Note: the PDK is modified. The flow below ran on IHP SG13G2 with a modified .lib file, in which the cells' delays, pin capacitances and power were randomly rescaled. The results are therefore not those of the original IHP SG13G2. The other PDK files (.lef, .gds, wire RC) are unchanged.

File: src/rtl/uart_time_pkg.sv
// Shared constants and types for the UART time/alarm command receiver.
package uart_time_pkg;

   localparam logic [7:0] ASCII_T     = 8'h54;
   localparam logic [7:0] ASCII_A     = 8'h41;
   localparam logic [7:0] ASCII_COLON = 8'h3A;
   localparam logic [7:0] ASCII_CR    = 8'h0D;
   localparam logic [7:0] ASCII_LF    = 8'h0A;
   localparam logic [7:0] ASCII_0     = 8'h30;
   localparam logic [7:0] ASCII_9     = 8'h39;

   typedef enum logic [2:0] {
      P_IDLE,
      P_H1,
      P_H0,
      P_COLON,
      P_M1,
      P_M0,
      P_TERM
   } parse_state_t;

   typedef enum logic [1:0] {
      IDLE,
      START,
      DATA,
      STOP
   } rx_state_t;

   typedef enum logic {
      MODE_TIME,
      MODE_ALARM
   } mode_t;

   // acc*10 + (ch - '0') using shifts only; callers guarantee the result fits in 7 bits
   function automatic logic [6:0] mul10_add(input logic [6:0] acc, input logic [7:0] ch);
      return 7'({acc, 3'b000} + {2'b00, acc, 1'b0} + {2'b00, ch} - {2'b00, ASCII_0});
   endfunction

endpackage

File: src/rtl/uart_rx_byte.sv
// 8N1 byte receiver: synchronizes the line, finds the start bit and samples mid-bit.
module uart_rx_byte
   import uart_time_pkg::*;
#(
   parameter int CLKS_PER_BIT = 434
) (
   input  logic       clk,
   input  logic       rst,
   input  logic       rx,
   output logic       byte_valid,
   output logic       byte_err,
   output logic [7:0] data
);

   localparam int CNT_W = $clog2(CLKS_PER_BIT) + 1;
   localparam logic [CNT_W-1:0] HALF_M1 = CNT_W'(CLKS_PER_BIT / 2 - 1);
   localparam logic [CNT_W-1:0] FULL_M1 = CNT_W'(CLKS_PER_BIT - 1);

   logic             rx_s1, rx_s2, rx_prev;
   rx_state_t        state_q, state_d;
   logic [CNT_W-1:0] baud_q, baud_d;
   logic [2:0]       bit_q, bit_d;
   logic [7:0]       shift_q, shift_d;
   logic             valid_q, valid_d;
   logic             err_q, err_d;

   always_ff @(posedge clk or negedge rst) begin
      if (!rst) begin
         rx_s1   <= 1'b1;
         rx_s2   <= 1'b1;
         rx_prev <= 1'b1;
         state_q <= IDLE;
         baud_q  <= '0;
         bit_q   <= '0;
         shift_q <= '0;
         valid_q <= 1'b0;
         err_q   <= 1'b0;
      end else begin
         rx_s1   <= rx;
         rx_s2   <= rx_s1;
         rx_prev <= rx_s2;
         state_q <= state_d;
         baud_q  <= baud_d;
         bit_q   <= bit_d;
         shift_q <= shift_d;
         valid_q <= valid_d;
         err_q   <= err_d;
      end
   end

   // A falling edge is required to arm, so a line held low after a bad stop bit does not retrigger
   always_comb begin
      state_d = state_q;
      baud_d  = baud_q + 1'b1;
      bit_d   = bit_q;
      shift_d = shift_q;
      valid_d = 1'b0;
      err_d   = 1'b0;
      case (state_q)
         IDLE: begin
            baud_d = '0;
            bit_d  = '0;
            if (!rx_s2 && rx_prev) state_d = START;
         end
         START: begin
            if (baud_q == HALF_M1) begin
               baud_d  = '0;
               state_d = rx_s2 ? IDLE : DATA;
            end
         end
         DATA: begin
            if (baud_q == FULL_M1) begin
               baud_d  = '0;
               shift_d = {rx_s2, shift_q[7:1]};
               bit_d   = bit_q + 3'd1;
               if (bit_q == 3'd7) state_d = STOP;
            end
         end
         STOP: begin
            if (baud_q == FULL_M1) begin
               baud_d  = '0;
               state_d = IDLE;
               if (rx_s2) valid_d = 1'b1;
               else       err_d   = 1'b1;
            end
         end
         default: state_d = IDLE;
      endcase
   end

   assign byte_valid = valid_q;
   assign byte_err   = err_q;
   assign data       = shift_q;

endmodule

File: src/rtl/uart_time_set_rx.sv
// Parses "Thh:mm"/"Ahh:mm" + CR/LF commands from the UART into time/alarm load pulses.
module uart_time_set_rx
   import uart_time_pkg::*;
#(
   parameter int CLK_FREQ    = 50000000,
   parameter int BAUD        = 115200,
   parameter int MAX_MINUTES = 60,
   parameter int MAX_HOURS   = 24
) (
   input  logic                           clk,
   input  logic                           rst,
   input  logic                           uart_rx,
   output logic                           set_time,
   output logic                           set_alarm,
   output logic [$clog2(MAX_MINUTES):0]   minutes_settings,
   output logic [$clog2(MAX_HOURS):0]     hours_settings,
   output logic                           frame_error,
   output logic                           rx_busy
);

   localparam int CLKS_PER_BIT = CLK_FREQ / BAUD;
   localparam int MIN_W = $clog2(MAX_MINUTES) + 1;
   localparam int HR_W  = $clog2(MAX_HOURS) + 1;
   localparam logic [6:0] MAX_MIN7 = 7'(MAX_MINUTES);
   localparam logic [6:0] MAX_HR7  = 7'(MAX_HOURS);

   logic       byte_valid, byte_err;
   logic [7:0] rx_data;

   uart_rx_byte #(
      .CLKS_PER_BIT (CLKS_PER_BIT)
   ) u_rx (
      .clk        (clk),
      .rst        (rst),
      .rx         (uart_rx),
      .byte_valid (byte_valid),
      .byte_err   (byte_err),
      .data       (rx_data)
   );

   parse_state_t     state_q, state_d;
   mode_t            mode_q, mode_d;
   logic [6:0]       hours_acc, hours_acc_d;
   logic [6:0]       mins_acc, mins_acc_d;
   logic             set_time_d, set_alarm_d, frame_error_d;
   logic [MIN_W-1:0] minutes_d;
   logic [HR_W-1:0]  hours_d;
   logic             is_digit, is_mode, is_term, bad;

   assign is_digit = (rx_data >= ASCII_0) && (rx_data <= ASCII_9);
   assign is_mode  = (rx_data == ASCII_T) || (rx_data == ASCII_A);
   assign is_term  = (rx_data == ASCII_CR) || (rx_data == ASCII_LF);
   assign rx_busy  = (state_q != P_IDLE);

   always_ff @(posedge clk or negedge rst) begin
      if (!rst) begin
         state_q          <= P_IDLE;
         mode_q           <= MODE_TIME;
         hours_acc        <= '0;
         mins_acc         <= '0;
         set_time         <= 1'b0;
         set_alarm        <= 1'b0;
         frame_error      <= 1'b0;
         minutes_settings <= '0;
         hours_settings   <= '0;
      end else begin
         state_q          <= state_d;
         mode_q           <= mode_d;
         hours_acc        <= hours_acc_d;
         mins_acc         <= mins_acc_d;
         set_time         <= set_time_d;
         set_alarm        <= set_alarm_d;
         frame_error      <= frame_error_d;
         minutes_settings <= minutes_d;
         hours_settings   <= hours_d;
      end
   end

   // A stray 'T'/'A' mid-frame is treated as the start of a fresh command rather than an error
   always_comb begin
      state_d       = state_q;
      mode_d        = mode_q;
      hours_acc_d   = hours_acc;
      mins_acc_d    = mins_acc;
      set_time_d    = 1'b0;
      set_alarm_d   = 1'b0;
      frame_error_d = 1'b0;
      minutes_d     = minutes_settings;
      hours_d       = hours_settings;
      bad           = 1'b0;
      if (byte_err) begin
         state_d       = P_IDLE;
         frame_error_d = 1'b1;
      end else if (byte_valid) begin
         case (state_q)
            P_IDLE: begin
               if (is_mode) begin
                  mode_d  = (rx_data == ASCII_T) ? MODE_TIME : MODE_ALARM;
                  state_d = P_H1;
               end
            end
            P_H1: begin
               if (is_digit) begin
                  hours_acc_d = mul10_add(7'd0, rx_data);
                  state_d     = P_H0;
               end else bad = 1'b1;
            end
            P_H0: begin
               if (is_digit) begin
                  hours_acc_d = mul10_add(hours_acc, rx_data);
                  state_d     = P_COLON;
               end else bad = 1'b1;
            end
            P_COLON: begin
               if (rx_data == ASCII_COLON) state_d = P_M1;
               else bad = 1'b1;
            end
            P_M1: begin
               if (is_digit) begin
                  mins_acc_d = mul10_add(7'd0, rx_data);
                  state_d    = P_M0;
               end else bad = 1'b1;
            end
            P_M0: begin
               if (is_digit) begin
                  mins_acc_d = mul10_add(mins_acc, rx_data);
                  state_d    = P_TERM;
               end else bad = 1'b1;
            end
            P_TERM: begin
               if (is_term) begin
                  state_d = P_IDLE;
                  if ((hours_acc < MAX_HR7) && (mins_acc < MAX_MIN7)) begin
                     set_time_d  = (mode_q == MODE_TIME);
                     set_alarm_d = (mode_q == MODE_ALARM);
                     minutes_d   = mins_acc[MIN_W-1:0];
                     hours_d     = hours_acc[HR_W-1:0];
                  end else begin
                     frame_error_d = 1'b1;
                  end
               end else bad = 1'b1;
            end
            default: state_d = P_IDLE;
         endcase
         if (bad) begin
            if (is_mode) begin
               mode_d  = (rx_data == ASCII_T) ? MODE_TIME : MODE_ALARM;
               state_d = P_H1;
            end else begin
               state_d       = P_IDLE;
               frame_error_d = 1'b1;
            end
         end
      end
   end

endmodule

File: config.mk
export PLATFORM = ihp-sg13g2
export DESIGN_NAME = uart_time_set_rx
export DESIGN_NICKNAME = d
export VERILOG_FILES = /design/src/rtl/uart_time_pkg.sv /design/src/rtl/uart_rx_byte.sv /design/src/rtl/uart_time_set_rx.sv
export SDC_FILE = /design/constraint.sdc
export NUM_CORES = 1
export LEC_CHECK = 0
export BUFFER_PORTS_ARGS = -buffer_cell sg13g2_buf_2
export CAP_MARGIN = 20
export CORE_MARGIN = 35
export CORE_UTILIZATION = 50
export DETAILED_ROUTE_END_ITERATION = 10
export LIB_FILES = /design/modified/sg13g2_stdcell_typ_1p20V_25C.lib
export PLACE_DENSITY = 0.7
export REMOVE_ABC_BUFFERS = 1
export SYNTH_ARGS = -nofsm -noshare
export SYNTH_HDL_FRONTEND = slang
export SYNTH_HIERARCHICAL = 1
export SYNTH_SLANG_ARGS = --single-unit
File: constraint.sdc
create_clock -name clk -period 3.7 [get_ports clk]
set_input_delay 0.185 -clock clk [delete_from_list [all_inputs] [get_ports clk]]
set_output_delay 0.185 -clock clk [all_outputs]
set_load 0.01 [all_outputs]
File: ihp-sg13g2_excerpts/config.mk
# Some lines of ihp-sg13g2/config.mk
# The design's config.mk overrides what is set with ?=.
export DONT_USE_CELLS += \
sg13g2_lgcp_1 \
sg13g2_sighold \
sg13g2_slgcp_1 \
sg13g2_dfrbp_2
export IO_PLACER_V ?= Metal2
export IO_PLACER_H ?= Metal3
export MIN_ROUTING_LAYER    ?= Metal2
export MAX_ROUTING_LAYER    ?= Metal5
File: ihp-sg13g2_excerpts/tech.lef
# Some lines of ihp-sg13g2/lef/sg13g2_tech.lef
LAYER Metal2
  TYPE ROUTING ;
  DIRECTION VERTICAL ;
  PITCH 0.48 ;
  WIDTH 0.20 ;
END Metal2
LAYER Metal3
  TYPE ROUTING ;
  DIRECTION HORIZONTAL ;
  PITCH 0.42 ;
  WIDTH 0.20 ;
END Metal3
LAYER Metal4
  TYPE ROUTING ;
  DIRECTION VERTICAL ;
  PITCH 0.48 ;
  WIDTH 0.20 ;
END Metal4
LAYER Metal5
  TYPE ROUTING ;
  DIRECTION HORIZONTAL ;
  PITCH 0.42 ;
  WIDTH 0.20 ;
END Metal5
# Some lines of ihp-sg13g2/lef/sg13g2_stdcell.lef
SITE CoreSite
  CLASS CORE ;
  SIZE 0.48 BY 3.78 ;
END CoreSite
File: ihp-sg13g2_excerpts/setRC.tcl
# Some lines of ihp-sg13g2/setRC.tcl
# kohm/um and pF/um, for estimates until the routed wires are extracted.
set_layer_rc -layer Metal2 -resistance 2.53519E-03 -capacitance 1.69121E-04
set_layer_rc -layer Metal3 -resistance 1.54329E-03 -capacitance 1.82832E-04
set_layer_rc -layer Metal4 -resistance 6.31424E-04 -capacitance 1.66454E-04
set_layer_rc -layer Metal5 -resistance 6.84051E-04 -capacitance 8.57431E-05
set_wire_rc -signal -resistance 2.07259E-03 -capacitance 1.73072E-04
set_wire_rc -clock -resistance 2.48603E-03 -capacitance 1.44812E-04
File: ihp-sg13g2_excerpts/modified/cells.lib
/* Modified .lib (not the original IHP SG13G2 values) */
/* Excerpt of the modified library that the flow read. Cells: for some kinds of gate, the type with
   the most instances after synthesis of the first run. It also covers part of the worst setup path
   after layout of the first run. Delay tables are given for some arcs of that path, cut to the rows
   and columns near its slews and loads. Where several tables fit an arc's edges, the slowest sets
   its delay; tables that set no delay on this path are left out. The other tables are samples, cut
   to their first index points. Everything else is left out. */
/* /design/modified/sg13g2_stdcell_typ_1p20V_25C.lib (modified) */
library (sg13g2_stdcell_typ_1p20V_25C) {
  delay_model : table_lookup;
  capacitive_load_unit (1,pf);
  leakage_power_unit : "1pW";
  time_unit : "1ns";
  voltage_unit : "1V";
  input_threshold_pct_fall : 50;
  input_threshold_pct_rise : 50;
  nom_voltage : 1.2;
  output_threshold_pct_fall : 50;
  output_threshold_pct_rise : 50;
  slew_lower_threshold_pct_fall : 20;
  slew_lower_threshold_pct_rise : 20;
  slew_upper_threshold_pct_fall : 80;
  slew_upper_threshold_pct_rise : 80;
  power_lut_template (POWER_7x7ds1) {
    variable_1 : input_transition_time;
    variable_2 : total_output_net_capacitance;
  }
  lu_table_template (TIMING_DELAY_7x7ds1) {
    variable_1 : input_net_transition;
    variable_2 : total_output_net_capacitance;
  }
  power_lut_template (passive_POWER_7x1ds1) {
    variable_1 : input_transition_time;
  }
  cell (sg13g2_a21oi_1) {
    area : 9.072;
    cell_leakage_power : 123.635;
    pin (Y) {
      direction : "output";
      function : "!((A1*A2)+B1)";
      max_capacitance : 0.3;
      timing () {
        related_pin : "A1";
        timing_sense : negative_unate;
        timing_type : combinational;
        cell_rise (TIMING_DELAY_7x7ds1) {
          index_1 ("0.0186, 0.0966, 0.174");
          index_2 ("0.001, 0.0234, 0.039");
          values ( \
            "0.0656743, 0.250184, 0.37623", \
            "0.101707, 0.295627, 0.422267", \
            "0.121431, 0.333833, 0.462084" \
          );
        }
      }
    }
    pin (A1) {
      direction : "input";
      capacitance : 0.00313448;
    }
    pin (A2) {
      direction : "input";
      capacitance : 0.00317147;
    }
    pin (B1) {
      direction : "input";
      capacitance : 0.00299342;
    }
  }
  cell (sg13g2_and2_1) {
    area : 9.072;
    cell_leakage_power : 111.464;
    pin (X) {
      direction : "output";
      function : "(A*B)";
      max_capacitance : 0.3;
      timing () {
        related_pin : "A";
        timing_sense : positive_unate;
        timing_type : combinational;
        cell_rise (TIMING_DELAY_7x7ds1) {
          index_1 ("0.0186, 0.0966");
          index_2 ("0.001, 0.0234, 0.039");
          values ( \
            "0.0735902, 0.149941, 0.198451", \
            "0.109321, 0.186752, 0.235178" \
          );
        }
      }
    }
    pin (A) {
      direction : "input";
      capacitance : 0.0029748;
    }
    pin (B) {
      direction : "input";
      capacitance : 0.00296726;
    }
  }
  cell (sg13g2_buf_1) {
    area : 7.2576;
    pin (X) {
      direction : "output";
      function : "A";
      max_capacitance : 0.3;
      timing () {
        related_pin : "A";
        timing_sense : positive_unate;
        timing_type : combinational;
        cell_fall (TIMING_DELAY_7x7ds1) {
          index_1 ("0.174, 0.3294, 0.6408, 1.263");
          index_2 ("0.039, 0.0648");
          values ( \
            "0.31168, 0.402101", \
            "0.360397, 0.450918", \
            "0.427464, 0.51777", \
            "0.516808, 0.607708" \
          );
        }
      }
    }
    pin (A) {
      direction : "input";
      capacitance : 0.00226339;
    }
  }
  cell (sg13g2_buf_2) {
    area : 9.072;
    cell_leakage_power : 176.099;
    pin (X) {
      direction : "output";
      function : "A";
      max_capacitance : 0.6;
    }
    pin (A) {
      direction : "input";
      capacitance : 0.00261926;
    }
  }
  cell (sg13g2_dfrbpq_1) {
    area : 48.9888;
    cell_leakage_power : 530.937;
    pin (Q) {
      direction : "output";
      function : "IQ";
      max_capacitance : 0.3;
      timing () {
        related_pin : "CLK";
        timing_sense : non_unate;
        timing_type : rising_edge;
        cell_fall (TIMING_DELAY_7x7ds1) {
          index_1 ("0.0186, 0.0966, 0.174");
          index_2 ("0.0234, 0.039, 0.0648");
          values ( \
            "0.250942, 0.292477, 0.361031", \
            "0.296224, 0.337924, 0.406441", \
            "0.326528, 0.368183, 0.436679" \
          );
        }
      }
    }
    pin (CLK) {
      direction : "input";
      capacitance : 0.00293586;
      internal_power () {
        rise_power (passive_POWER_7x1ds1) {
          index_1 ("0.0186, 0.0966, 0.174");
          values ( \
            "0.0164597, 0.0158841, 0.0159235" \
          );
        }
      }
    }
    pin (D) {
      direction : "input";
      capacitance : 0.0015048;
    }
    pin (RESET_B) {
      direction : "input";
      capacitance : 0.00539186;
    }
    ff (IQ,IQN) {
      clear : "RESET_B'";
      clocked_on : "CLK";
      next_state : "D";
    }
  }
  cell (sg13g2_inv_1) {
    area : 5.4432;
    cell_leakage_power : 61.7431;
    pin (Y) {
      direction : "output";
      function : "!(A)";
      max_capacitance : 0.3;
      timing () {
        related_pin : "A";
        timing_sense : negative_unate;
        timing_type : combinational;
        cell_rise (TIMING_DELAY_7x7ds1) {
          index_1 ("0.0186, 0.0966, 0.174");
          index_2 ("0.001, 0.0234");
          values ( \
            "0.0205647, 0.0848969", \
            "0.0398334, 0.127379", \
            "0.0494593, 0.16103" \
          );
        }
      }
    }
    pin (A) {
      direction : "input";
      capacitance : 0.00283878;
    }
  }
  cell (sg13g2_mux2_1) {
    area : 18.144;
    cell_leakage_power : 219.242;
    pin (X) {
      direction : "output";
      function : "(!S*A0)+(S*A1)";
      max_capacitance : 0.3;
      timing () {
        related_pin : "S";
        timing_sense : negative_unate;
        timing_type : combinational;
        when : "(A0 * !A1)";
        cell_rise (TIMING_DELAY_7x7ds1) {
          index_1 ("0.174, 0.3294, 0.6408");
          index_2 ("0.001, 0.0234, 0.039");
          values ( \
            "0.211966, 0.298616, 0.353139", \
            "0.24871, 0.33544, 0.39004", \
            "0.29952, 0.386548, 0.441155" \
          );
        }
      }
      internal_power () {
        related_pin : "S";
        rise_power (POWER_7x7ds1) {
          index_1 ("0.0186, 0.0966, 0.174");
          index_2 ("0.001, 0.0234, 0.039");
          values ( \
            "0.00825986, 0.00860621, 0.00863123", \
            "0.00817674, 0.00850552, 0.00855867", \
            "0.00814835, 0.0084127, 0.00846876" \
          );
        }
      }
    }
    pin (A0) {
      direction : "input";
      capacitance : 0.00300299;
    }
    pin (A1) {
      direction : "input";
      capacitance : 0.00311538;
    }
    pin (S) {
      direction : "input";
      capacitance : 0.00545433;
    }
  }
  cell (sg13g2_nand2_1) {
    area : 7.2576;
    cell_leakage_power : 86.9328;
    pin (Y) {
      direction : "output";
      function : "!(A*B)";
      max_capacitance : 0.3;
    }
    pin (A) {
      direction : "input";
      capacitance : 0.00349198;
    }
    pin (B) {
      direction : "input";
      capacitance : 0.00360353;
    }
  }
  cell (sg13g2_nand3_1) {
    area : 9.072;
    pin (Y) {
      direction : "output";
      function : "!(A*B*C)";
      max_capacitance : 0.3;
      timing () {
        related_pin : "B";
        timing_sense : negative_unate;
        timing_type : combinational;
        cell_fall (TIMING_DELAY_7x7ds1) {
          index_1 ("0.0966, 0.174");
          index_2 ("0.001, 0.0234, 0.039, 0.0648, 0.108, 0.18");
          values ( \
            "0.0800939, 0.225296, 0.3197, 0.475186, 0.735275, 1.16849", \
            "0.0974013, 0.257157, 0.35321, 0.509244, 0.769389, 1.20245" \
          );
        }
      }
    }
    pin (A) {
      direction : "input";
      capacitance : 0.00348452;
    }
    pin (B) {
      direction : "input";
      capacitance : 0.00364148;
    }
    pin (C) {
      direction : "input";
      capacitance : 0.0036048;
    }
  }
  cell (sg13g2_nor2_1) {
    area : 7.2576;
    cell_leakage_power : 72.9727;
    pin (Y) {
      direction : "output";
      function : "!(A+B)";
      max_capacitance : 0.3;
      internal_power () {
        related_pin : "B";
        rise_power (POWER_7x7ds1) {
          index_1 ("0.0186, 0.0966");
          index_2 ("0.001, 0.0234");
          values ( \
            "0.00203968, 0.00242118", \
            "0.00196351, 0.00218989" \
          );
        }
      }
    }
    pin (A) {
      direction : "input";
      capacitance : 0.00453061;
    }
    pin (B) {
      direction : "input";
      capacitance : 0.0043494;
    }
  }
  cell (sg13g2_nor3_2) {
    area : 16.3296;
    pin (Y) {
      direction : "output";
      function : "!(A+B+C)";
      max_capacitance : 0.6;
      timing () {
        related_pin : "A";
        timing_sense : negative_unate;
        timing_type : combinational;
        cell_rise (TIMING_DELAY_7x7ds1) {
          index_1 ("0.0966, 0.174, 0.3294");
          index_2 ("0.001, 0.0468, 0.078");
          values ( \
            "0.115766, 0.368283, 0.536414", \
            "0.133926, 0.394802, 0.562982", \
            "0.15681, 0.44262, 0.613539" \
          );
        }
      }
    }
    pin (A) {
      direction : "input";
      capacitance : 0.00858194;
    }
    pin (B) {
      direction : "input";
      capacitance : 0.00857018;
    }
    pin (C) {
      direction : "input";
      capacitance : 0.00830206;
    }
  }
  cell (sg13g2_o21ai_1) {
    area : 9.072;
    cell_leakage_power : 117.775;
    pin (Y) {
      direction : "output";
      function : "!((A1+A2)*B1)";
      max_capacitance : 0.3;
      timing () {
        related_pin : "A1";
        timing_sense : negative_unate;
        timing_type : combinational;
        cell_rise (TIMING_DELAY_7x7ds1) {
          index_1 ("0.0186, 0.0966");
          index_2 ("0.001, 0.0234, 0.039");
          values ( \
            "0.0661731, 0.221391, 0.327674", \
            "0.0943948, 0.253472, 0.360035" \
          );
        }
      }
    }
    pin (A1) {
      direction : "input";
      capacitance : 0.00448416;
    }
    pin (A2) {
      direction : "input";
      capacitance : 0.004443;
    }
    pin (B1) {
      direction : "input";
      capacitance : 0.00426881;
    }
  }
  cell (sg13g2_or2_1) {
    area : 9.072;
    cell_leakage_power : 103.406;
    pin (X) {
      direction : "output";
      function : "(A+B)";
      max_capacitance : 0.3;
      timing () {
        related_pin : "A";
        timing_sense : positive_unate;
        timing_type : combinational;
        cell_rise (TIMING_DELAY_7x7ds1) {
          index_1 ("0.0186, 0.0966, 0.174");
          index_2 ("0.001, 0.0234, 0.039");
          values ( \
            "0.05073, 0.110107, 0.149197", \
            "0.0841774, 0.144025, 0.183163", \
            "0.105747, 0.166378, 0.205478" \
          );
        }
      }
    }
    pin (A) {
      direction : "input";
      capacitance : 0.00237;
    }
    pin (B) {
      direction : "input";
      capacitance : 0.00220524;
    }
  }
  cell (sg13g2_xnor2_1) {
    area : 14.5152;
    cell_leakage_power : 181.133;
    pin (Y) {
      direction : "output";
      function : "!(A^B)";
      max_capacitance : 0.3;
      timing () {
        related_pin : "A";
        timing_sense : non_unate;
        timing_type : combinational;
        cell_rise (TIMING_DELAY_7x7ds1) {
          index_1 ("0.0186, 0.0966, 0.174");
          index_2 ("0.001, 0.0234, 0.039");
          values ( \
            "0.0505884, 0.173366, 0.257003", \
            "0.0762022, 0.203282, 0.287257", \
            "0.0921139, 0.229121, 0.313822" \
          );
        }
      }
    }
    pin (A) {
      direction : "input";
      capacitance : 0.00832025;
    }
    pin (B) {
      direction : "input";
      capacitance : 0.0075307;
    }
  }
}
(results with the modified .lib)
Use of the excerpt's cells after synthesis of the first run
instances and area
  library cell      count  area (um^2)
  dfrbpq_1          62     3037.3
  nor2_1            40     290.3
  nand2_1           35     254.0
  o21ai_1           27     244.9
  mux2_1            26     471.7
  nand3_1           23     208.7
  xnor2_1           20     290.3
  and2_1            17     154.2
  inv_1             17     92.5
  a21oi_1           15     136.1
  buf_2             9      81.6
  or2_1             9      81.6
  buf_1             4      29.0
  nor3_2            1      16.3
  other types (21)  105    1416.9
  total             410    6805.7

Worst setup path after layout of the first run, arc by arc
With extracted wires. A load is pins plus wire; the timer also models wire resistance, so a delay can differ from the table's value at that load.

launch
  path type = register to register
  clock arrival at the launching flip-flop = 0.5550 ns

arcs
  library cell  timing arc  edge in and out  input wire delay (ns)  input transition (ns)  output load (pF)  cell delay (ns)  arrival at the output (ns)
  dfrbpq_1      CLK -> Q    rise -> fall     0.0000                 0.0592                 0.0436            0.3281           0.8830
  nor2_1        A -> Y      fall -> rise     0.0003                 0.1659                 0.0089            0.1591           1.0424
  nand3_1       B -> Y      rise -> fall     0.0000                 0.1281                 0.0205            0.2183           1.2608
  nor3_2        A -> Y      fall -> rise     0.0002                 0.2124                 0.0118            0.2022           1.4632
  nand3_1       B -> Y      rise -> fall     0.0001                 0.1521                 0.0724            0.5444           2.0077
  buf_1         A -> X      fall -> fall     0.0012                 0.6118                 0.0458            0.4448           2.4537
  mux2_1        S -> X      fall -> rise     0.0006                 0.2364                 0.0031            0.2349           2.6892

at the end point
  arrival time = 2.6892 ns
  required time = 4.1132 ns
  setup slack = 1.4241 ns

(results with the modified .lib)
==> qor.yml, run 1 <==
routing:
  drtAntennaViolNets: 0
  vias: 2964
  drt_first_pass_iters: 4
  dr.first_iter.drc_count: 119
  vias_per_cell: 6.54
  wirelength_routed_um: 11300
  avgRoutedWirePerCell_um: 24.8
  remaining_drc_errors: 0
synthesis:
  synth.ff_latch_count: 62
  yosys-top-cells-area: "sg13g2_dfrbpq_1 45%, sg13g2_mux2_1 6.9%, sg13g2_nor2_1 4.3%"
  postSynthAreaPerCell_um2: 16.6
  synthesis.area_um2: 6810
  synth_top_cell_by_area: "sg13g2_dfrbpq_1"
  synth.distinct_cells: 35
  netlist.area_leader.share: 0.446
  synth_seq_area_share: 0.446
  yosysWarningCount: 4
  syn_inst: 410
cts:
  cts_sinks: 62
  clk_path_buf_depth: 2
  cts-buffers-inserted: 17
  postCtsSetupBuffers: 0
  cts_root_buffer: "sg13g2_buf_4"
  cts_hold_buffers: 2
  worst_skew_pair.late_latency_ns: 0.56
  cts_max_level: 4
  post_cts_sizing: 0
  clock_tree_from_tritoncts: "done"
  clkSlewWorstSetupHoldPaths_ns: 0.06
sta:
  endpoints_failing_hold: 0
  report.final.setup_viol: 0
  max_freq_mhz: 439
  worst_slew_margin_rel: 0.756
  grt_setup_unrepaired: "false"
  fin_worst_skew_ns: 0.00608
  maxSlewViolCount: 0
  setup_tns_ns: 0
  min_period_over_period: 0.615
  timing_worst_slew_pin_value_ns: 0.612
  drv_fanout: 1
  minimum_clock_period_ns: 2.28
  timing.final.ws_setup_ns: 1.42
worst_setup_path:
  rrSetupSlack_ns: 1.42
  timing_worst_setup_path_type: "reg -> reg"
  setup.worst_path.end_class: "flop"
  critical_path.startpoint_type: "flop"
  timing.critical_path.arrival_ns: 2.69
  critical_path.max_fanout: 8
  worst_ep_required_time_ns: 4.11
die:
  tapcell.inserted: 0
  die_w_um: 187
  die_h_um: 187
  initial_utilization: 0.517
  boundary_pins: 20
  rows: 30
  dieArea_um2: 34800
  core_area_um2: 13200
final_layout:
  multi_input_area_um2: 3310
  fillCellCount: 722
  fraction_of_final_layout_cells_sized_beyond_drive_strength_1: 0.0971
  mostFrequentLayoutCells: "62 x sg13g2_dfrbpq_1, 40 x sg13g2_nor2_1, 35 x sg13g2_nand2_1"
  inserted_diodes: 0
  layout_commonest_cell: "sg13g2_dfrbpq_1"
  nNetsFinal: 456
  register_area_um2: 3040
  area_growth_from_synthesis_to_layout_pct: 6.50
global_route:
  grtUsageTotal: 0.0457
  antenna_found_initial: 0
  global_route_wire_length_before_repair_um: 18300
  grt_max_degree: 17
  number_of_global_route_vias_before_repair: 2933
  overflow: 0
status:
  run_status: "complete, but fails checks"
  failed_checks: "fanout limit"
placement:
  detailed_place_hpwl_um: 8660
  placement.io_buffers: 19
  routabilityCongestion: 0.474
  dpl_worst_slack_ns: 1.46
pwr:
  p_leak_nw: 345
  vdd_drop_max_mv: 9.67
  powerDensity_nw_per_um2: 313
worst_hold_path:
  min_path_type: "reg -> reg"
job:
  maxCapViolations: 0
## power breakdown
part / switching [W] / internal (W) / total, W
Clock: 0.000193 / 0.000555 / 0.000749
Sequential: 0.0000299 / 0.00140 / 0.00143
Combinational: 0.0000579 / 0.0000381 / 0.0000960
## final timing paths
path | start | endpoint | cells after the start
max in group asynchronous | rst | minutes_settings[5]$_DFFE_PN0P_ | 5
worst min register to register | u_rx/rx_s1$_DFF_PN1_ | u_rx/rx_s2$_DFF_PN1_ | 0
min in group asynchronous | rst | hours_acc[1]$_DFFE_PN0P_ | 2
worst max-delay path | u_rx/data[5]$_DFFE_PN0P_ | hours_settings[3]$_DFFE_PN0P_ | 6
worst max register to register | u_rx/data[5]$_DFFE_PN0P_ | hours_settings[3]$_DFFE_PN0P_ | 6
worst min-delay path | u_rx/rx_s1$_DFF_PN1_ | u_rx/rx_s2$_DFF_PN1_ | 0
## layer usage
metal / global-route usage / up-vias / wire length (um)
Metal1: - / 1533 / -
Metal2: 0.118 / 1339 / 6180
Metal3: 0.0698 / 92 / 4720
Metal4: 0 / 0 / 351
Metal5: 0 / - / 0
## layout make-up
class,instances,area share
Multi-Input combinational cell,306,0.456
Timing Repair Buffer,49,0.0566
Sequential cell,62,0.419
Inverter,17,0.0128
Clock inverter,2,0.00150
Clock buffer,17,0.0541
## logic make-up after synthesis
group           after synthesis  share of synthesized area
simple gates                184                      0.250
flops                        62                      0.446
compound gates               59                     0.0877
buf+inv                      42                     0.0680
xor+xnor                     37                     0.0789
mux                          26                     0.0693
## state kept, by name, indices dropped and copies added, names as in the netlist, 2 cells and up
signal            cells
u_rx/baud_q          10
u_rx/data             8
hours_acc             7
mins_acc              7
minutes_settings      7
hours_settings        6
state_q               3
u_rx/bit_q            3
u_rx/state_q          2
## worst max-delay path, cell delays in order (launching register included)
cell and delay, ns:
sg13g2_dfrbpq_1 0.33, sg13g2_nor2_1 0.16, sg13g2_nand3_1 0.22, sg13g2_nor3_2 0.20, sg13g2_nand3_1 0.54, sg13g2_buf_1 0.44, sg13g2_mux2_1 0.23
## metrics by stage
| stage | instance area, um^2 | total power (W) | hold WS, ns | utilization | instances |
|---|---|---|---|---|---|
| floorplan | 6440 | 0.00151 | 0.222 | - | 385 |
| global placement | 6810 | 0.00154 | 0.224 | 0.517 | 432 |
| detailed placement | 6810 | 0.00155 | 0.226 | 0.517 | 432 |
| CTS | 7250 | 0.00228 | 0.245 | 0.550 | 453 |
| global route | 7250 | 0.00233 | 0.246 | 0.550 | 453 |
| finish | 7250 | 0.00227 | 0.247 | 0.550 | 453 |
## synthesized netlist by cell type
| cell type | instances |
|---|---|
| sg13g2_nor2_2 | 1 |
| sg13g2_xor2_1 | 17 |
| sg13g2_a221oi_1 | 3 |
| sg13g2_nor3_2 | 1 |
| sg13g2_or4_1 | 5 |
| sg13g2_dfrbpq_1 | 62 |
| sg13g2_nand2_1 | 35 |
| sg13g2_xnor2_1 | 20 |
| sg13g2_nor3_1 | 11 |
| sg13g2_nand4_1 | 8 |
| sg13g2_nand3_1 | 23 |
| sg13g2_and2_1 | 17 |
| sg13g2_buf_16 | 1 |
| sg13g2_a21o_1 | 9 |
| sg13g2_buf_8 | 6 |
| sg13g2_nor4_2 | 2 |
| sg13g2_a21o_2 | 1 |
| sg13g2_nand3b_1 | 3 |
| sg13g2_o21ai_1 | 27 |
| sg13g2_nand2b_2 | 2 |
| sg13g2_buf_4 | 5 |
| sg13g2_or3_1 | 7 |
| sg13g2_nor4_1 | 1 |
| sg13g2_or2_1 | 9 |
| sg13g2_nor2_1 | 40 |
| sg13g2_inv_1 | 17 |
| sg13g2_buf_1 | 4 |
| sg13g2_mux2_1 | 26 |
| sg13g2_buf_2 | 9 |
| sg13g2_nor2b_1 | 2 |
| sg13g2_a21oi_1 | 15 |
| sg13g2_a22oi_1 | 4 |
| sg13g2_nand2b_1 | 7 |
| sg13g2_and4_1 | 3 |
| sg13g2_and3_1 | 7 |
(Power assumes the default switching activity.)
==> run 2: changes to the inputs <==
--- a/config.mk
+++ b/config.mk
@@ -5,13 +5,14 @@
 export SDC_FILE = /design/constraint.sdc
 export NUM_CORES = 1
 export LEC_CHECK = 0
+export ABC_AREA = 1
 export BUFFER_PORTS_ARGS = -buffer_cell sg13g2_buf_2
 export CAP_MARGIN = 20
 export CORE_MARGIN = 35
 export CORE_UTILIZATION = 50
 export DETAILED_ROUTE_END_ITERATION = 10
 export LIB_FILES = /design/modified/sg13g2_stdcell_typ_1p20V_25C.lib
-export PLACE_DENSITY = 0.7
+export PLACE_DENSITY = 0.73
 export REMOVE_ABC_BUFFERS = 1
 export SYNTH_ARGS = -nofsm -noshare
 export SYNTH_HDL_FRONTEND = slang
==> constraint.sdc (replaced) <==
create_clock -name clk -period 1.9 [get_ports clk]
set_input_delay 0.095 -clock clk [delete_from_list [all_inputs] [get_ports clk]]
set_output_delay 0.095 -clock clk [all_outputs]
set_load 0.01 [all_outputs]
(results with the modified .lib)
==> qor.yml, run 2 <==
die:
  die_h_um: 185  # -1.1%
  initial_utilization: 0.524  # +0.00709
  die_w_um: 185  # -1.1%
  dieArea_um2: 34100  # -2.3%
  tapcell.inserted: 0  # unchanged
  rows: 29  # -3.3%
  boundary_pins: 20  # unchanged
  core_area_um2: 12500  # -4.9%
routing:
  vias: 3159  # +6.6%
  drt_first_pass_iters: 4  # unchanged
  vias_per_cell: 5.92  # -9.6%
  remaining_drc_errors: 0  # unchanged
  highest_metal_layer_with_signal_wires: "Metal4"
  avgRoutedWirePerCell_um: 20.9  # -16%
  wl_metal2_um: 5970  # -3.5%
  wirelength_routed_um: 11200  # -0.89%
  metal3_length_um: 4650  # -1.5%
  routed-wl-metal4_um: 540  # +54%
  drtAntennaViolNets: 0  # unchanged
  dr.first_iter.drc_count: 175  # +47%
worst_setup_path:
  r2r-end: "state_q[0]$_DFFE_PN0P_"
  timing.critical_path.slowest_stage_cell: "sg13g2_nor4_1"
  cp_bufs_invs: 3  # +2
  timing.reg2reg.worst_path_depth: 10  # +4
  worst_ep_required_time_ns: 2.29  # -1.82 ns
  timing.critical_path.arrival_ns: 2.10  # -0.59 ns
  startpoint: "u_rx/data[3]$_DFFE_PN0P_"
  worstPathCellList: "buf_1 > nor4_1 > nand4_1 > nand2_1 > inv_1 > nand4_1 > o21ai_1 > inv_1 > nand3_1 > o21ai_1"
  r2r_start: "u_rx/data[3]$_DFFE_PN0P_"
  endpoint: "state_q[0]$_DFFE_PN0P_"
  critical_path_cell_count: 10  # +4
  timing.critical_path.slowest_cell_delay_ns: 0.31  # -0.23 ns
  rrSetupSlack_ns: 0.19  # -1.23 ns
  timing_worst_setup_path_type: "reg -> reg"
  critical_path.max_fanout: 8  # unchanged
  setup.worst_path.end_class: "flop"
  worst_path_dominant_cell_family: "simple AND/OR/NAND/NOR gates"
  critical_path.startpoint_type: "flop"
sta:
  minimum_clock_period_ns: 1.71  # -0.566 ns
  max_freq_mhz: 585  # +33%
  endpoints_failing_hold: 0  # unchanged
  worst_hold_slack_ns: 0.0360  # -0.211 ns
  grt_setup_unrepaired: "true"
  report.final.setup_viol: 0  # unchanged
  worst_slew_margin_rel: 0.853  # +0.0967
  fin_worst_skew_ns: 0.00575  # -0.000336 ns
  min_period_over_period: 0.900  # +0.285
  maxSlewViolCount: 0  # unchanged
  timing_worst_slew_pin_value_ns: 0.369  # -0.242 ns
  drv_fanout: 1  # unchanged
  setup_tns_ns: 0  # unchanged
final_layout:
  final_util: 0.580  # +0.0293
  layout_commonest_cell: "sg13g2_nand2_1"
  fillCellCount: 687  # -4.8%
  registers.top_by_ff_count: "u_rx/baud_q"
  largest_register_ff_count: 10  # unchanged
  nNetsFinal: 537  # +18%
  area_growth_from_synthesis_to_layout_pct: 10.7
  layout.cell_area.non_filler_um2: 7260  # +0.13%
  fraction_of_final_layout_cells_sized_beyond_drive_strength_1: 0.114  # +0.0171
  register_area_um2: 3040  # +0.18%
  inserted_diodes: 0  # unchanged
  multi_input_area_um2: 2830  # -15%
  mostFrequentLayoutCells: "115 x sg13g2_nand2_1, 89 x sg13g2_inv_1, 59 x sg13g2_dfrbpq_1"
synthesis:
  synthMostInstantiatedCell: "sg13g2_nand2_1"
  syn_inst: 473  # +15%
  synth.ff_latch_count: 62  # unchanged
  synth_seq_area_share: 0.463  # +0.0168
  yosysWarningCount: 4  # unchanged
  synth_top_flop_cell: "sg13g2_dfrbpq_1"
  synth.distinct_cells: 26  # -26%
  synthesis.area_um2: 6560  # -3.6%
  post_synth_most_frequent_cells: "117 x sg13g2_nand2_1, 87 x sg13g2_inv_1, 62 x sg13g2_dfrbpq_1"
  postSynthAreaPerCell_um2: 13.9  # -16%
  netlist.area_leader.share: 0.463  # +0.0168
  yosys-top-cells-area: "sg13g2_dfrbpq_1 46%, sg13g2_nand2_1 13%, sg13g2_o21ai_1 7.6%"
  synth_top_cell_by_area: "sg13g2_dfrbpq_1"
global_route:
  grt_max_degree: 17  # unchanged
  number_of_global_route_vias_before_repair: 3042  # +3.7%
  antenna_found_initial: 0  # unchanged
  global_route_wire_length_before_repair_um: 18300  # -0.16%
  grtUsageTotal: 0.0463  # +0.000551
  overflow: 0  # unchanged
job:
  maxCapViolations: 0  # unchanged
cts:
  cts_max_level: 4  # unchanged
  worst_skew_pair.late_latency_ns: 0.56  # about the same
  clk_path_buf_depth: 2  # unchanged
  clock_tree_from_tritoncts: "done"
  cts_sinks: 62  # unchanged
  cts_root_buffer: "sg13g2_buf_4"
  clkSlewWorstSetupHoldPaths_ns: 0.06  # about the same
  cts-buffers-inserted: 17  # unchanged
placement:
  postPlaceCellArea_um2: 6800  # -0.24%
  detailed_place_hpwl_um: 8690  # +0.39%
  placement.io_buffers: 19  # unchanged
  routabilityCongestion: 0.483  # +1.9%
pwr:
  power_w: 0.00443  # +95%
  p_leak_nw: 314  # -9.2%
  vdd_drop_max_mv: 5.65  # -42%
  powerDensity_nw_per_um2: 610  # +95%
status:
  failed_checks: "fanout limit"
  run_status: "complete, but fails checks"
worst_hold_path:
  min_path_type: "in -> async"
## run 2: cell count changes after synthesis, sizes merged, moves of 6 or more
cell,change
nand2,+85
mux2,-19
nor3,-10
or2,-7
a21oi,-12
and3,-6
and2,-15
inv,+79
a21o,-10
o21ai,+28
or3,-7
nand3,+17
nor2,-25
buf,-17
## run 2: final cells by class
class,count,share of cell area
flip-flops and latches,62,0.419
multi-input cells,307,0.389
clock inverters,2,0.00150
inverters,96,0.0752
repair buffers,50,0.0607
clock buffers,17,0.0540
## run 2: where the power goes
group	switching (W)	internal (W)	total (W)
sequential	0.0000421	0.00272	0.00276
combinational	0.000153	0.0000696	0.000222
clock	0.000367	0.00108	0.00145
total	0.000562	0.00387	0.00443
## run 2: worst min path at each step
stage,end,slack [ns]
after floorplan,u_rx/rx_s1$_DFF_PN1_,0.15
after global placement,u_rx/rx_s2$_DFF_PN1_,0.23
after detailed placement,u_rx/rx_s2$_DFF_PN1_,0.23
after CTS,u_rx/data[5]$_DFFE_PN0P_,0.02
after global routing,mins_acc[2]$_DFFE_PN0P_,0.02
final,mins_acc[2]$_DFFE_PN0P_,0.04
## run 2: worst register-to-register path: stages, from the launching register on
cell and delay [ns]:
sg13g2_dfrbpq_2 0.29, sg13g2_buf_1 0.22, sg13g2_nor4_1 0.31, sg13g2_nand4_1 0.15
sg13g2_nand2_1 0.08, sg13g2_inv_1 0.06, sg13g2_nand4_1 0.06, sg13g2_o21ai_1 0.06
sg13g2_inv_1 0.10, sg13g2_nand3_1 0.12, sg13g2_o21ai_1 0.08
## run 2: routing by layer
metal / vias to the layer above / track usage
Metal5: - / 0
Metal4: 0 / 0.000903
Metal3: 97 / 0.0718
Metal2: 1405 / 0.117
Metal1: 1657 / -
## run 2: through the flow
| step | cells | setup slack, ns |
|---|---|---|
| after detailed placement | 512 | 0.0586 |
| after global placement | 512 | 0.167 |
| after global routing | 534 | 0.000103 |
| final | 534 | 0.190 |
| after floorplan | 465 | 0.339 |
| after CTS | 532 | 0.0298 |
## run 2: what timing repair did
| action | CTS | global route |
|---|---|---|
| setup buffers | 0 | 2 |
| hold buffers | 1 | 0 |
| hold endpoints to repair | 1 | 0 |
| setup endpoints to repair | 0 | 16 |
| gates resized for setup | 0 | 6 |
## run 2: cells by family (layout without fill, tap and decap cells)
logic type / after synthesis / in the layout / synth area share
and+or+nand+nor: 213 / 213 / 0.266
buffers and inverters: 104 / 165 / 0.107
DFF: 62 / 62 / 0.463
AOI/OAI and AO/OA: 58 / 58 / 0.0802
xor gates and xnor gates: 29 / 29 / 0.0642
muxes: 7 / 7 / 0.0196
==> run 3: changes to the inputs <==
--- a/config.mk
+++ b/config.mk
@@ -5,14 +5,15 @@
 export SDC_FILE = /design/constraint.sdc
 export NUM_CORES = 1
 export LEC_CHECK = 0
-export ABC_AREA = 1
 export BUFFER_PORTS_ARGS = -buffer_cell sg13g2_buf_2
 export CAP_MARGIN = 20
+export CELL_PAD_IN_SITES_DETAIL_PLACEMENT = 0
+export CELL_PAD_IN_SITES_GLOBAL_PLACEMENT = 2
 export CORE_MARGIN = 35
-export CORE_UTILIZATION = 50
+export CORE_UTILIZATION = 38
 export DETAILED_ROUTE_END_ITERATION = 10
 export LIB_FILES = /design/modified/sg13g2_stdcell_typ_1p20V_25C.lib
-export PLACE_DENSITY = 0.73
+export PLACE_DENSITY = 0.79
 export REMOVE_ABC_BUFFERS = 1
 export SYNTH_ARGS = -nofsm -noshare
 export SYNTH_HDL_FRONTEND = slang
(results with the modified .lib)
==> qor.yml, run 3 (synthesis gave the netlist of run 1 again) <==
die:
  core_area_um2: 17100  # +37%
  die_w_um: 204  # +10%
  dieArea_um2: 41500  # +22%
  die_h_um: 204  # +10%
  tapcell.inserted: 0  # unchanged
  initial_utilization: 0.397  # -0.127
  boundary_pins: 20  # unchanged
  rows: 34  # +17%
sta:
  setup_tns_ns: 0  # unchanged
  minimum_clock_period_ns: 1.74  # +0.0263 ns
  worst_slew_margin_rel: 0.847  # -0.00534
  max_freq_mhz: 576  # -1.5%
  report.final.setup_viol: 0  # unchanged
  timing_worst_slew_pin_value_ns: 0.383  # +0.0134 ns
  grt_setup_unrepaired: "false"
  fin_worst_skew_ns: 0.00858  # +0.00283 ns
  drv_fanout: 1  # unchanged
  maxSlewViolCount: 0  # unchanged
  min_period_over_period: 0.914  # +0.0138
  endpoints_failing_hold: 0  # unchanged
global_route:
  antenna_found_initial: 0  # unchanged
  global_route_wire_length_before_repair_um: 18800  # +3.2%
  grtUsageTotal: 0.0388  # -0.00747
  grt_max_degree: 17  # unchanged
  overflow: 0  # unchanged
  number_of_global_route_vias_before_repair: 3017  # -0.82%
pwr:
  vdd_drop_max_mv: 4.62  # -18%
  powerDensity_nw_per_um2: 599  # -1.9%
  power_w: 0.00443  # about the same
  p_leak_nw: 536  # +71%
worst_hold_path:
  min_path_type: "in -> async"
placement:
  postPlaceCellArea_um2: 6980  # +2.7%
  dp_cells: 450  # -12%
  routabilityCongestion: 0.473  # -2.2%
  placement.io_buffers: 19  # unchanged
  detailed_place_hpwl_um: 8920  # +2.6%
routing:
  wirelength_routed_um: 11600  # +4.4%
  avgRoutedWirePerCell_um: 24.8  # +19%
  wl_metal2_um: 6180  # +3.5%
  metal3_length_um: 5400  # +16%
  vias_per_cell: 6.05  # +2.3%
  dr.first_iter.drc_count: 97  # -45%
  drtAntennaViolNets: 0  # unchanged
  drt_first_pass_iters: 4  # unchanged
  routed-wl-metal4_um: 70  # -87%
  vias: 2845  # -9.9%
  remaining_drc_errors: 0  # unchanged
status:
  run_status: "complete, but fails checks"
  failed_checks: "fanout limit"
cts:
  cts_root_buffer: "sg13g2_buf_4"
  postCtsSetupBuffers: 0  # unchanged
  cts_max_level: 4  # unchanged
  cts_sinks: 62  # unchanged
  clk_path_buf_depth: 2  # unchanged
  clkSlewWorstSetupHoldPaths_ns: 0.06  # about the same
  worst_skew_pair.late_latency_ns: 0.56  # about the same
  cts-buffers-inserted: 17  # unchanged
  clock_tree_from_tritoncts: "done"
worst_setup_path:
  startpoint: "u_rx/data[3]$_DFFE_PN0P_"
  timing.reg2reg.worst_path_depth: 6  # -4
  worstPathCellList: "nand3_1 > nor3_2 > nand3_1 > buf_4 > buf_4 > mux2_1"
  timing.critical_path.slowest_stage_cell: "sg13g2_dfrbpq_1"
  worst_ep_required_time_ns: 2.32  # +0.03 ns
  critical_path.startpoint_type: "flop"
  r2r-end: "hours_settings[3]$_DFFE_PN0P_"
  timing.critical_path.slowest_cell_delay_ns: 0.36  # +0.05 ns
  endpoint: "hours_settings[3]$_DFFE_PN0P_"
  timing_worst_setup_path_type: "reg -> reg"
  r2r_start: "u_rx/data[3]$_DFFE_PN0P_"
  critical_path.max_fanout: 8  # unchanged
  timing.critical_path.arrival_ns: 2.15  # +0.05 ns
  setup.worst_path.end_class: "flop"
  rrSetupSlack_ns: 0.16  # -0.03 ns
final_layout:
  inserted_diodes: 0  # unchanged
  mostFrequentLayoutCells: "62 x sg13g2_dfrbpq_1, 40 x sg13g2_nor2_1, 35 x sg13g2_nand2_1, 35 x sg13g2_buf_1, 27 x sg13g2_o21ai_1"
  area_growth_from_synthesis_to_layout_pct: 8.77
  largest_register_ff_count: 10  # unchanged
  layout.cells.non_filler: 470  # -12%
  layout_commonest_cell: "sg13g2_dfrbpq_1"
  fraction_of_final_layout_cells_sized_beyond_drive_strength_1: 0.115  # +0.000661
  layout.cell_area.non_filler_um2: 7400  # +2.0%
  nNetsFinal: 473  # -12%
  registers.top_by_ff_count: "u_rx/baud_q"
job:
  maxCapViolations: 0  # unchanged
run 3: final cells by class:
cell class	count	area, um^2
fill	1056	9750
clock inverter	2	10.9
multi-input combinational	306	3310
sequential	62	3040
inverter	17	92.5
timing repair buffer	66	564
clock buffer	17	392
run 3: what timing repair did:
| action | CTS | global route |
|---|---|---|
| endpoints found under the hold margin | 1 | 0 |
| hold buffers | 1 | 0 |
| endpoints found under the setup margin | 0 | 7 |
| resized for setup | 0 | 2 |
run 3: critical path: cells and delay by family (launching register included):
family | cells | cell delay (ns)
DFF | 1 | 0.36
muxes | 1 | 0.19
and+or+nand+nor | 3 | 0.60
buffers and inverters | 2 | 0.45
run 3: routing by layer:
metal	track usage	vias to the layer above	part of all wire
Metal5	0	-	0
Metal4	0	0	0.0060
Metal3	0.0671	14	0.46
Metal2	0.0902	1264	0.53
Metal1	-	1567	-
run 3: worst min-delay path by stage:
stage,depth (start not counted),slack [ns],from,endpoint
finish,2,0.03,rst,mode_q$_DFFE_PN0P_
detailed placement,0,0.22,u_rx/rx_s1$_DFF_PN1_,u_rx/rx_s2$_DFF_PN1_
global placement,0,0.22,u_rx/rx_s1$_DFF_PN1_,u_rx/rx_s2$_DFF_PN1_
global route,2,0.03,rst,set_time$_DFF_PN0_
floorplan,1,0.15,uart_rx,u_rx/rx_s1$_DFF_PN1_
CTS,2,0.04,rst,set_time$_DFF_PN0_
run 3: power breakdown:
group / internal, W / total (W) / switching [W]
Combinational: 0.0000758 / 0.000190 / 0.000114
Clock: 0.00108 / 0.00146 / 0.000382
Sequential: 0.00272 / 0.00278 / 0.0000610
run 3: per-stage QoR:
step                 util  setup WS [ns]  hold slack (ns)
finish              0.432          0.163           0.0349
global route        0.432        0.00420           0.0297
CTS                 0.431         0.0789           0.0431
detailed placement  0.407          0.111            0.223
global placement    0.407          0.135            0.223
floorplan               -         0.0497            0.153
